$ cat src/rtl/fetch_pkg.sv
// fetch_pkg: shared types and constants for the instruction fetch buffer.
package fetch_pkg;

   // Canonical RISC-V NOP (addi x0, x0, 0), used to stand in for a misaligned fetch.
   localparam logic [31:0] NOP_INST = 32'h0000_0013;

   // One queue entry: the fetch PC, the returned instruction and its state.
   typedef struct packed {
      logic [31:0] pc;
      logic [31:0] data;
      logic        filled;
      logic        misaligned;
   } fetch_slot_t;

endpackage

$ cat src/rtl/fetch_slot_queue.sv
// fetch_slot_queue: in-order slot storage for fetched instructions.
// Slots are reserved at the tail, filled oldest-unfilled-first, popped at the head.
module fetch_slot_queue
   import fetch_pkg::*;
#(
   parameter int DEPTH = 4
) (
   input  logic                     clk,
   input  logic                     reset,
   input  logic                     clear,
   input  logic                     reserve,
   input  logic [31:0]              reservePc,
   input  logic                     reserveFilled,
   input  logic [31:0]              reserveData,
   input  logic                     reserveMisaligned,
   input  logic                     fill,
   input  logic [31:0]              fillData,
   input  logic                     pop,
   output logic                     headValid,
   output logic [31:0]              headPc,
   output logic [31:0]              headData,
   output logic                     headMisaligned,
   output logic [$clog2(DEPTH):0]   reserved,
   output logic [$clog2(DEPTH):0]   unfilled
);

   localparam int PW = $clog2(DEPTH);
   localparam int CW = PW + 1;
   localparam logic [PW-1:0] PTR_ONE = 1;

   fetch_slot_t   slots [DEPTH];
   logic [PW-1:0] headPtr;
   logic [PW-1:0] tailPtr;
   logic [PW-1:0] fillPtr;
   logic [PW-1:0] scanIdx;
   logic          fillFound;
   logic          popEn;

   assign headValid      = (reserved != '0) && slots[headPtr].filled;
   assign headPc         = slots[headPtr].pc;
   assign headData       = slots[headPtr].data;
   assign headMisaligned = slots[headPtr].misaligned;
   assign popEn          = pop && headValid;

   // Walk occupied slots from the head: locate the oldest unfilled one and count unfilled.
   // Misaligned slots are filled at reservation, so unfilled slots need not be contiguous.
   always_comb begin
      fillFound = 1'b0;
      fillPtr   = headPtr;
      scanIdx   = headPtr;
      unfilled  = '0;
      for (int i = 0; i < DEPTH; i++) begin
         scanIdx = headPtr + PW'(i);
         if ((CW'(i) < reserved) && !slots[scanIdx].filled) begin
            unfilled = unfilled + CW'(1);
            if (!fillFound) begin
               fillFound = 1'b1;
               fillPtr   = scanIdx;
            end
         end
      end
   end

   // Slot state and pointers: reserve at tail, fill oldest unfilled, pop at head.
   always_ff @(posedge clk) begin
      if (reset || clear) begin
         headPtr  <= '0;
         tailPtr  <= '0;
         reserved <= '0;
         for (int i = 0; i < DEPTH; i++) begin
            slots[i].filled <= 1'b0;
         end
      end else begin
         if (reserve) begin
            slots[tailPtr] <= '{pc: reservePc, data: reserveData,
                               filled: reserveFilled, misaligned: reserveMisaligned};
            tailPtr <= tailPtr + PTR_ONE;
         end
         if (fill && fillFound) begin
            slots[fillPtr].data   <= fillData;
            slots[fillPtr].filled <= 1'b1;
         end
         if (popEn) begin
            headPtr <= headPtr + PTR_ONE;
         end
         reserved <= reserved + CW'(reserve) - CW'(popEn);
      end
   end

endmodule

$ cat src/rtl/fetch_buffer.sv
// fetch_buffer: fetch stage between ProgramCounter and decode. Issues requests to a
// req/gnt/rvalid instruction memory, queues DEPTH instructions tagged with their PC,
// and discards queued and in-flight instructions on a redirect flush.
// Optional build macro FETCH_MISALIGN_CHECK_EN: a misaligned pc yields a local NOP
// slot flagged misaligned instead of a memory request.
module fetch_buffer
   import fetch_pkg::*;
#(
   parameter int DEPTH = 4
) (
   input  logic        clk,
   input  logic        reset,
   input  logic [31:0] pc,
   output logic        pcAdvance,
   input  logic        flush,
   output logic        imemReq,
   output logic [31:0] imemAddr,
   input  logic        imemGnt,
   input  logic        imemRvalid,
   input  logic [31:0] imemRdata,
   output logic        instValid,
   output logic [31:0] instData,
   output logic [31:0] instPc,
   input  logic        instReady,
   output logic        instMisaligned
);

   localparam int CW = $clog2(DEPTH) + 1;
   localparam logic [CW:0] SUM_MAX = {1'b0, {CW{1'b1}}};

   logic [CW-1:0] reserved;
   logic [CW-1:0] unfilled;
   logic [CW-1:0] dropCnt;
   logic [CW-1:0] flushDrop;
   logic [CW:0]   dropSum;
   logic          misalignedPc;
   logic          slotFree;
   logic          grant;
   logic          misReserve;
   logic          fillEn;
   logic          headValid;

`ifdef FETCH_MISALIGN_CHECK_EN
   logic          headMisaligned;
   assign misalignedPc   = (pc[1:0] != 2'b00);
   assign instMisaligned = headValid && headMisaligned;
`else
   assign misalignedPc   = 1'b0;
   assign instMisaligned = 1'b0;
`endif

   // A slot is always kept for every outstanding request, so memory is never stalled.
   assign slotFree   = (reserved < CW'(DEPTH));
   assign imemReq    = !reset && !flush && slotFree && !misalignedPc;
   assign misReserve = !reset && !flush && slotFree && misalignedPc;
   assign imemAddr   = {pc[31:2], 2'b00};
   assign grant      = imemReq && imemGnt;
   assign pcAdvance  = grant || misReserve;
   assign fillEn     = imemRvalid && (dropCnt == '0) && !flush;
   assign instValid  = headValid;

   // Responses owed after a flush: pending drops plus unfilled slots, minus one answered now.
   // Back-to-back flushes could exceed the counter, so the total saturates.
   always_comb begin
      dropSum = {1'b0, dropCnt} + {1'b0, unfilled};
      if (imemRvalid && (dropSum != '0)) begin
         dropSum = dropSum - 1'b1;
      end
      if (dropSum > SUM_MAX) begin
         flushDrop = SUM_MAX[CW-1:0];
      end else begin
         flushDrop = dropSum[CW-1:0];
      end
   end

   // Count of in-flight responses that belong to flushed fetches and must be discarded.
   always_ff @(posedge clk) begin
      if (reset) begin
         dropCnt <= '0;
      end else if (flush) begin
         dropCnt <= flushDrop;
      end else if (imemRvalid && (dropCnt != '0)) begin
         dropCnt <= dropCnt - CW'(1);
      end
   end

   fetch_slot_queue #(.DEPTH(DEPTH)) slotQueue (
      .clk               (clk),
      .reset             (reset),
      .clear             (flush),
      .reserve           (grant || misReserve),
      .reservePc         (pc),
      .reserveFilled     (misReserve),
      .reserveData       (NOP_INST),
      .reserveMisaligned (misReserve),
      .fill              (fillEn),
      .fillData          (imemRdata),
      .pop               (instReady && !flush),
      .headValid         (headValid),
      .headPc            (instPc),
      .headData          (instData),
`ifdef FETCH_MISALIGN_CHECK_EN
      .headMisaligned    (headMisaligned),
`else
      .headMisaligned    (),
`endif
      .reserved          (reserved),
      .unfilled          (unfilled)
   );

endmodule

$ cat config.mk
export PLATFORM = asap7
export DESIGN_NAME = fetch_buffer
export DESIGN_NICKNAME = d
export VERILOG_FILES = /design/src/rtl/fetch_pkg.sv /design/src/rtl/fetch_slot_queue.sv /design/src/rtl/fetch_buffer.sv
export SDC_FILE = /design/constraint.sdc
export NUM_CORES = 1
export LEC_CHECK = 0
export ABC_AREA = 1
export ABC_CLOCK_PERIOD_IN_PS = 480
export BUFFER_PORTS_ARGS = -buffer_cell BUFx2_ASAP7_75t_R
export CAP_MARGIN = 25
export CORE_MARGIN = 1.5
export CORE_UTILIZATION = 39
export CORNER = TC
export DETAILED_ROUTE_END_ITERATION = 8
export MAX_ROUTING_LAYER = M5
export PLACE_DENSITY = 0.57
export SETUP_SLACK_MARGIN = 10.0
export SYNTH_ARGS = -nofsm -noshare
export SYNTH_HDL_FRONTEND = slang
export SYNTH_HIERARCHICAL = 1
export SYNTH_MINIMUM_KEEP_SIZE = 0
export SYNTH_SLANG_ARGS = --single-unit
$ cat constraint.sdc
# times in ps, capacitances in fF
create_clock -name clk -period 480 [get_ports clk]
set_input_delay 96 -clock clk [delete_from_list [all_inputs] [get_ports clk]]
set_output_delay 96 -clock clk [all_outputs]
set_load 2 [all_outputs]
==> flow_summary.ini, run 1 <==
[run_status]
outcome = finished with violations
violations = negative setup slack

[hold_path]
hold_start = reset
hold_end = dropCnt[0]
holdPathStages = 2
worstHoldPathType = in2reg

[floorplan]
die_y_um = 27.8
core_um2 = 608
io_pins = 170
start_util_pct = 39.5
die-width_um = 27.8
die_area_um2 = 773
fp-row-count = 91

[layout]
fillers = 3210
n_antenna_cell = 0
multi_input_area_um2 = 138
drive_above_1_share_pct = 15.7
finalNetCount = 2392
syn2layout_area_growth_pct = 13.7
regArea_um2 = 79.4

[placed_design]
hpwl_um = 3560
io_buffers = 166
gp_congestion = 0.592

[power_and_ir_drop]
power_density_nw_per_um2 = 6170
ir_drop_v = 0.00248
power_mw = 1.68
combPwrFrac_pct = 21.0
p_seq_share_pct = 47.1
p_int_mw = 1.22
p_sw_uw = 467
leakagePower_nw = 268
clkPwrFrac_pct = 31.9
switching_share_pct = 27.7

[run]
maxCapViolCount = 0

[timing]
tightest_slew_ps = 245
fin_ws_ps = -15.1
fin_skew_ps = 6.46
rsz0062_at_grt = true
fmax_mhz = 2020
hold_viol_final = 0
setup_viol = 3
slew-limit-headroom_pct = 23.4
fin_tns_setup_ps = -34.4
fin_crit_ps = 495
finalCritPeriodShare_pct = 103
slew_viol_final = 0

[worst_setup_path]
cp_slowest_stage_delay_ps = 68
cp_top_family = simple AND/OR/NAND/NOR gates
cp.depth = 20
reg2reg_from = slotQueue/headPtr[0]
regToRegSetupSlack_ps = -15
crit_type = reg2reg
cp.arrival_ps = 569
r2r_cells = 20
crit_path_frequent_cell = AOI21x1
worstPathCellList = BUFx6f > NAND2x2 > INVx2 > NOR2x1 > AOI21x1 > NAND2x1 > NOR2x1 > AO21x1 > OAI21x1 > XOR2x2 > AND2x4 > FAx1 > INVx1 > FAx1 > AND2x2 > NAND3x1 > AOI21x1 > NAND2x1 > OAI21x1 > AOI21x1
cp_slowest_cell = DFFHQNx1
end_kind = flip-flop
timing.rr.end = dropCnt[2]
required_ps = 554
crit_buf_inv = 3
critPathLaunchType = flip-flop
crit_fanout = 4

[global_routing]
first_global_vias = 16200
grt.total_usage_pct = 11.1
grt_max_degree = 82
grt_overflow = 0
grt_pass1_wl_um = 8500

[drt]
wl_m4_um = 380
via_count = 17300
drt-total-wl_um = 5930
drc_errors = 0
firstDrtPassIters = 4
dr_wl_m3_um = 2940
vias_per_cell = 6.89
drt_iter0_markers = 253
routedWlPerCell_um = 2.36
ant_nets = 0
m2_length_um = 2470

[clock_network]
clk_pin_slew_ps = 16
h-tree-depth = 1
cts-root-buf = BUFx8
clock_latency_ps = 88
clock_sinks = 272
cts.path.max_buffers = 3
ctsHoldBuffers = 0
cts_tree = done
cts_made_buffers = 18

[logic_synthesis]
synth.avg_cell_area_um2 = 0.116
netlist_area_um2 = 240
syn_inst = 2073
ys_warn_count = 33
-- power groups by stage --
stage / clock (mW) / combinational, mW / sequential, mW
3_3_place_gp: 0 / 0.351 / 0.814
5_1_grt: 0.563 / 0.372 / 0.794
3_5_place_dp: 0 / 0.353 / 0.815
6_report: 0.537 / 0.353 / 0.793
2_1_floorplan: 0 / 0.263 / 0.811
4_1_cts: 0.542 / 0.355 / 0.794
-- state kept, by name, indices dropped and copies added, names as in the netlist, named ones only --
name                cells
slotQueue/headPtr       2
slotQueue/reserved      3
dropCnt                 3
slotQueue/tailPtr       2
slotQueue/slots       260
-- metrics by stage --
step / cell area (um^2) / utilization (%) / instances / setup slack, ps / hold WS [ps]
6_report: 273 / 44.9 / 2511 / -15.1 / 27.1
2_1_floorplan: 246 / - / 2205 / -52.7 / 64.7
3_3_place_gp: 258 / 42.5 / 2445 / -26.1 / 66.2
5_1_grt: 273 / 44.9 / 2511 / -40.4 / 22.2
4_1_cts: 266 / 43.8 / 2478 / -19.3 / 22.0
3_5_place_dp: 258 / 42.5 / 2445 / -35.0 / 66.1
-- area by class of cell --
type                       instances  share of cell area, %
clock buffer                      23                   2.26
tie                              134                   2.15
multi-input combinational       1405                   50.8
timing repair buffer             278                   10.0
clock inverter                     7                  0.326
sequential                       272                   29.1
tap                              182                   1.95
inverter                         210                   3.45
-- worst register-to-register path: cells and delay by family, from the launching register on --
kind	cells	stage delay, ps
flops	1	68
xor+xnor	1	32
simple gates	8	146
buf+inv	3	58
compound gates	6	102
fa+ha+maj	2	76
-- timing repair --
item                       4_1_cts  5_1_grt
setup buffers                    2       17
setup endpoints to repair       32      127
pin swaps                       14       14
gates cloned                     1       17
resized for setup               26       66
hold endpoints to repair         0        0
-- metal layers --
metal | up-vias | share of wire, % | global-route usage [%]
M7 | - | 0 | -
M6 | 0 | 0 | -
M5 | 0 | 2.4 | 1.52
M4 | 119 | 6.4 | 1.37
M3 | 723 | 49 | 18.2
M2 | 9506 | 42 | 20.0
M1 | 6951 | - | -
-- how the worst max path moves through the flow --
stage | from | slack, ps | endpoint
floorplan | slotQueue/headPtr[1] | -53 | dropCnt[2]
global placement | slotQueue/headPtr[0] | -26 | dropCnt[2]
detailed placement | slotQueue/headPtr[0] | -35 | dropCnt[2]
CTS | slotQueue/headPtr[0] | -19 | dropCnt[2]
global route | slotQueue/headPtr[0] | -40 | dropCnt[2]
finish | slotQueue/headPtr[0] | -15 | dropCnt[2]
-- placed cells by master, fill, tap and decap left out, types with 3 or more instances in the layout --
cell type    n
TIEHIx1     12
INVx2       10
FAx1         3
NOR3x1      35
BUFx12f      5
OAI21x1    149
BUFx6f      19
NOR2x1     205
AOI21x1     47
BUFx4f       7
DFFHQNx1   270
BUFx2      164
BUFx10       6
AOI22x1     33
BUFx3       64
NAND3x2      5
AO21x1     395
BUFx8        8
XOR2x2       7
AND3x1      23
INVx3        4
TIELOx1    122
INVx1      198
NAND2x1    434
NAND2x2      8
BUFx16f     21
AND2x2      10
OA211x2      3
NAND3x1     34
BUFx4        3
OA21x2       3
(Power assumes the default switching activity.)
==> run 2: changes to the inputs <==
--- a/config.mk
+++ b/config.mk
@@ -7,17 +7,15 @@
 export LEC_CHECK = 0
 export ABC_AREA = 1
 export ABC_CLOCK_PERIOD_IN_PS = 480
-export BUFFER_PORTS_ARGS = -buffer_cell BUFx2_ASAP7_75t_R
 export CAP_MARGIN = 25
 export CORE_MARGIN = 1.5
 export CORE_UTILIZATION = 39
 export CORNER = TC
 export DETAILED_ROUTE_END_ITERATION = 8
+export DONT_BUFFER_PORTS = 1
 export MAX_ROUTING_LAYER = M5
-export PLACE_DENSITY = 0.57
+export PLACE_DENSITY = 0.55
 export SETUP_SLACK_MARGIN = 10.0
 export SYNTH_ARGS = -nofsm -noshare
 export SYNTH_HDL_FRONTEND = slang
-export SYNTH_HIERARCHICAL = 1
-export SYNTH_MINIMUM_KEEP_SIZE = 0
 export SYNTH_SLANG_ARGS = --single-unit
==> run 2 against run 1 <==
Net effect:
- the run still ends with negative setup slack unresolved
- die area down 23%
- design area is 33% lower
- critical path depth down 15
- non-clock buffer count shrank 235
- sequential power fell by 0.6%
- sequential cell count is the same
- count of clock-buffer cells in the layout grew 1
- clock power hardly changed
- critical endpoint is now instData[29]
- largest cell class unchanged
==> flow_summary.ini, run 2 <==
[layout]
layout_commonest_cell = AO21x1
fin_cells = 1424
finalNetCount = 1332
largest_reg_flops = 260
syn2layout_area_growth_pct = 3.34
drive_above_1_share_pct = 8.75
top_regs = slotQueue.slots: 260 flops, dropCnt: 3 flops, slotQueue.reserved: 3 flops
fillers = 2188
final_util_pct = 40.9
regMostFlops = slotQueue.slots
n_antenna_cell = 0
fin_area_um2 = 184
layout_common_cells = AO21x1 (393), DFFHQNx1 (270), NOR2x1 (156)

[power_and_ir_drop]
switching_share_pct = 23.5
p_int_mw = 1.13
power_density_nw_per_um2 = 8030
leakagePower_nw = 177
ir_drop_v = 0.00568
combPwrFrac_pct = 10.1
p_seq_share_pct = 53.4
power_mw = 1.48
clkPwrFrac_pct = 36.5
p_sw_uw = 347

[timing]
fmax_mhz = 2070
fin_crit_ps = 482
tightest_slew_ps = 254
finalCritPeriodShare_pct = 100
rsz0062_at_grt = true
slew-limit-headroom_pct = 20.7
setup_viol = 12
hold_viol_final = 0
slew_viol_final = 0
fin_skew_ps = 7.90
fin_ws_ps = -2.18
fin_tns_setup_ps = -11.1

[drt]
drc_errors = 0
routedWlPerCell_um = 2.61
drt_iter0_markers = 225
m2_length_um = 1550
drt-total-wl_um = 3720
dr_wl_m3_um = 1750
vias_per_cell = 7.66
firstDrtPassIters = 4
via_count = 10900
wl_m4_um = 287
ant_nets = 0

[clock_network]
cts_made_buffers = 16
clock_sinks = 272
cts.path.max_buffers = 3
cts_tree = done
clock_latency_ps = 86
h-tree-depth = 1
cts-root-buf = BUFx8
clk_pin_slew_ps = 17

[worst_setup_path]
crit_fanout = 128
crit_type = reg2out
end_kind = output pin
critPathLaunchType = flip-flop
cp.arrival_ps = 386
required_ps = 384

[logic_synthesis]
ys_ff_latch = 272
post_synth_main_area_contributors = DFFHQNx1 (45%), AO21x1 (19%), OAI22x1 (9.5%)
synth.distinct_cells = 31
yosysTopAreaCell = DFFHQNx1
ys_warn_count = 1
synthArstFlopShare_pct = 0
synth_top_area_share_pct = 44.6
synth_flop_cell = DFFHQNx1
yosysSeqAreaShare_pct = 44.6
netlist_area_um2 = 178
syn_inst = 1327
yosysMostFrequentCell = AO21x1
synth.avg_cell_area_um2 = 0.134
netlist_top_cells_count = AO21x1 (393), DFFHQNx1 (272), NOR2x1 (156)

[floorplan]
io_pins = 170
die_area_um2 = 593
start_util_pct = 39.6
die-width_um = 24.4
die_y_um = 24.4
core_um2 = 449
fp-row-count = 78

[global_routing]
first_global_vias = 10200
grt_pass1_wl_um = 5580
grt_max_degree = 129
grt_overflow = 0
grt.total_usage_pct = 9.53

[placed_design]
gp_congestion = 0.545
io_buffers = 0
numPlacedInstances = 1385
hpwl_um = 2280
placed_area_um2 = 175

[hold_path]
worstHoldPathType = in2reg

[run_status]
outcome = finished with violations
violations = negative setup slack

[run]
maxCapViolCount = 0
run 2: per-stage QoR:
step | hold WS (ps) | worst slack, ps
after floorplan | 48.7 | -5.44
after global placement | 50.0 | 12.0
after detailed placement | 50.4 | 9.03
after CTS | 9.12 | 12.9
after global routing | 7.92 | 4.47
final | 13.9 | -2.18
run 2: area by class of cell:
| cell class | instances | area, um^2 | area share (%) |
|---|---|---|---|
| Clock inverter | 3 | 0.306 | 0.167 |
| Clock buffer | 24 | 6.69 | 3.64 |
| Tie cell | 3 | 0.131 | 0.0714 |
| Sequential cell | 272 | 79.4 | 43.2 |
| Inverter | 81 | 3.83 | 2.09 |
| Multi-Input combinational cell | 842 | 84.0 | 45.7 |
| Timing Repair Buffer | 43 | 4.87 | 2.65 |
| Tap cell | 156 | 4.55 | 2.48 |
run 2: path summary, 6_finish.rpt:
kind	cells after the start	slack [ps]	endpoint	start
setup reg to reg	16	24	dropCnt[2]	flip-flop
hold reg to reg	1	50	slotQueue.slots[3][22]	slotQueue.slots[3][22]
hold / removal	1	14	slotQueue.slots[2][42]	pc[9]
setup / recovery	5	-2	instData[29]	flip-flop
run 2: power by group through the flow:
stage          Combinational [mW]  Sequential, mW  Clock (mW)
3_5_place_dp                0.150           0.811           0
5_1_grt                     0.158           0.789       0.567
2_1_floorplan               0.146           0.808           0
4_1_cts                     0.151           0.789       0.550
3_3_place_gp                0.149           0.810           0
6_report                    0.149           0.788       0.538
run 2: repair_timing:
item / CTS / global route
endpoints found under the hold margin: 1 / 0
gates resized for setup: 0 / 9
hold buffers: 1 / 0
setup buffers: 0 / 11
endpoints found under the setup margin: 0 / 78
run 2: kinds of logic (layout without fill, tap and decap cells):
| kind of cell | after synthesis | count (layout) | synth area share (%) |
|---|---|---|---|
| XOR/XNOR | 5 | 5 | 0.459 |
| AO/OA/AOI/OAI | 561 | 561 | 32.5 |
| buffers and inverters | 212 | 151 | 8.16 |
| other | 1 | 3 | 0.0246 |
| flip-flops | 272 | 272 | 44.6 |
| adder cells (fa/ha/maj) | 3 | 3 | 0.344 |
| AND/OR/NAND/NOR | 273 | 273 | 13.9 |
run 2: routing by layer:
metal | track usage (%) | share of wire [%]
M5 | 1.51 | 3.4
M4 | 2.45 | 7.7
M3 | 14.7 | 47
M6 | - | 0
M2 | 17.0 | 42
M7 | - | 0
run 2: critical path, stage by stage, from the launching register on:
cell,delay [ps]
DFFHQNx3,76
INVx4,13
BUFx6f,48
AO21x1,54
AO21x1,24
NAND2x1,22
==> run 3: changes to the inputs <==
--- a/config.mk
+++ b/config.mk
@@ -9,13 +9,14 @@
 export ABC_CLOCK_PERIOD_IN_PS = 480
 export CAP_MARGIN = 25
 export CORE_MARGIN = 1.5
-export CORE_UTILIZATION = 39
+export CORE_UTILIZATION = 57
 export CORNER = TC
 export DETAILED_ROUTE_END_ITERATION = 8
 export DONT_BUFFER_PORTS = 1
 export MAX_ROUTING_LAYER = M5
-export PLACE_DENSITY = 0.55
+export PLACE_DENSITY = 0.75
 export SETUP_SLACK_MARGIN = 10.0
+export SKIP_CTS_REPAIR_TIMING = 1
 export SYNTH_ARGS = -nofsm -noshare
 export SYNTH_HDL_FRONTEND = slang
 export SYNTH_SLANG_ARGS = --single-unit
==> run 3 against run 2 <==
Net effect:
- the flow still finishes with violations (negative setup slack)
- sequential power hardly changed
- sequential share of layout area is 0.54 points lower
- count of clock-buffer cells in the layout is 23 higher
- core utilization is 20 points higher
- critical path depth stayed put
==> flow_summary.ini, run 3 (same netlist as run 2, synthesis figures left out) <==
[layout]
layout_commonest_cell = AO21x1
top_regs = slotQueue.slots: 260 flops, dropCnt: 3 flops, slotQueue.reserved: 3 flops
drive_above_1_share_pct = 13.1
n_antenna_cell = 0
final_util_pct = 61.2
layout_common_cells = AO21x1 (393), DFFHQNx1 (270), NOR2x1 (155)
finalNetCount = 1391
fillers = 1581
largest_reg_flops = 260
regMostFlops = slotQueue.slots
syn2layout_area_growth_pct = 4.65

[placed_design]
io_buffers = 0
gp_congestion = 0.573
hpwl_um = 2050
dp_slack_ps = -9.74

[worst_setup_path]
required_ps = 384
crit_fanout = 124
cp_top_family = compound AO/OA/AOI/OAI gates
end_kind = output pin
crit_type = reg2out
critPathLaunchType = flip-flop
timing.rr.end = dropCnt[1]
cp_slowest_cell = DFFHQNx3
worstPathCellList = INVx4 > BUFx10 > AO21x1 > AO21x1 > NAND2x1
cp_slowest_stage_delay_ps = 76
crit_buf_inv = 2
cp.arrival_ps = 421
regToRegSetupSlack_ps = 23
crit_path_frequent_cell = AO21x1
r2r_cells = 17

[drt]
ant_nets = 0
routedWlPerCell_um = 2.29
dr_wl_m3_um = 1580
vias_per_cell = 7.66
m2_length_um = 1320
via_count = 11200
wl_m4_um = 314
drt_iter0_markers = 192
drc_errors = 0
firstDrtPassIters = 4
drt-total-wl_um = 3350

[power_and_ir_drop]
power_mw = 1.42
leakagePower_nw = 179
ir_drop_v = 0.00217
power_density_nw_per_um2 = 7620

[timing]
hold_viol_final = 0
fin_crit_ps = 517
fmax_mhz = 1930
tightest_slew_ps = 293
fin_ws_ps = -37.4
slew_viol_final = 0
rsz0062_at_grt = false
setup_viol = 33
fin_skew_ps = 8.16
finalCritPeriodShare_pct = 108
slew-limit-headroom_pct = 8.59

[floorplan]
start_util_pct = 58.5
die_area_um2 = 427
die-width_um = 20.7
core_um2 = 304
io_pins = 170
die_y_um = 20.7
fp-row-count = 64

[run]
maxCapViolCount = 0

[global_routing]
grt.total_usage_pct = 11.9
first_global_vias = 10300
grt_overflow = 0
grt_pass1_wl_um = 5210
grt_max_degree = 125

[clock_network]
cts.path.max_buffers = 3
cts_tree = done
cts_made_buffers = 31
clk_pin_slew_ps = 17
cts-root-buf = BUFx4
clock_sinks = 272
h-tree-depth = 1
clock_latency_ps = 102

[hold_path]
worstHoldPathType = in2reg
hold_end = dropCnt[2]
hold_start = flush
holdPathStages = 3

[run_status]
violations = negative setup slack
outcome = finished with violations
## run 3: cell count changes in the layout (fill, tap and decap cells not counted), moves of 2 or more
cell	change
BUFx2	+45
BUFx10	-3
BUFx16f	-13
INVx3	-4
BUFx6f	+2
BUFx4	+4
BUFx3	+5
BUFx8	+25
INVx2	+2
INVx6	-2
BUFx4f	+5
BUFx24	-2
## run 3: power breakdown
group,internal [mW],total (mW),switching [mW]
logic,0.0815,0.158,0.0766
clock network,0.250,0.470,0.220
registers,0.753,0.789,0.0359
total,1.08,1.42,0.332
## run 3: worst register-to-register path, stage delays in order, from the launching register on
cell      delay, ps
DFFHQNx3         82
INVx4            18
NOR2x1           14
NOR2x1           18
OAI21x1          23
BUFx3            29
OAI21x1          18
NAND2x1          14
NAND2x1          16
INVx1            10
OR3x1            34
FAx1             37
FAx1             60
BUFx3            27
INVx1             8
AND2x2           20
OAI21x1          13
AOI21x1          10
## run 3: per-stage QoR
step,std cells,setup TNS (ps),hold slack (ps),instance area [um^2]
after global placement,1367,-4.58,50.0,175
after global routing,1460,0,4.69,186
after CTS,1414,-2251,-20.3,182
after floorplan,1329,-5.44,48.7,178
final,1460,-741,11.9,186
after detailed placement,1367,-9.74,50.5,175
## run 3: area by class of cell
cell class / instances / area, um^2 / share of cell area, %
multi-input combinational: 842 / 84.1 / 45.2
sequential: 272 / 79.4 / 42.6
timing repair buffer: 87 / 8.38 / 4.51
clock buffer: 47 / 6.63 / 3.56
inverter: 81 / 3.78 / 2.03
tap: 128 / 3.73 / 2.01
tie: 3 / 0.131 / 0.0705
## run 3: worst max path at each step
stage / slack, ps / from / to / cells past startpoint
after floorplan: -5 / slotQueue.headPtr[0] / dropCnt[1] / 16
after global placement: -5 / slotQueue.headPtr[0] / dropCnt[1] / 17
after detailed placement: -10 / slotQueue.headPtr[0] / dropCnt[1] / 17
after CTS: -73 / flip-flop / instPc[9] / 5
after global routing: 5 / flip-flop / dropCnt[1] / 17
final: -37 / flip-flop / instPc[25] / 5
## run 3: metal layers
metal	up-vias	share of wire [%]	track usage, %
M7	-	0	-
M6	0	0	-
M5	0	3.9	2.47
M4	145	9.4	3.00
M3	570	47	18.2
M2	6003	39	20.8
M1	4465	-	-
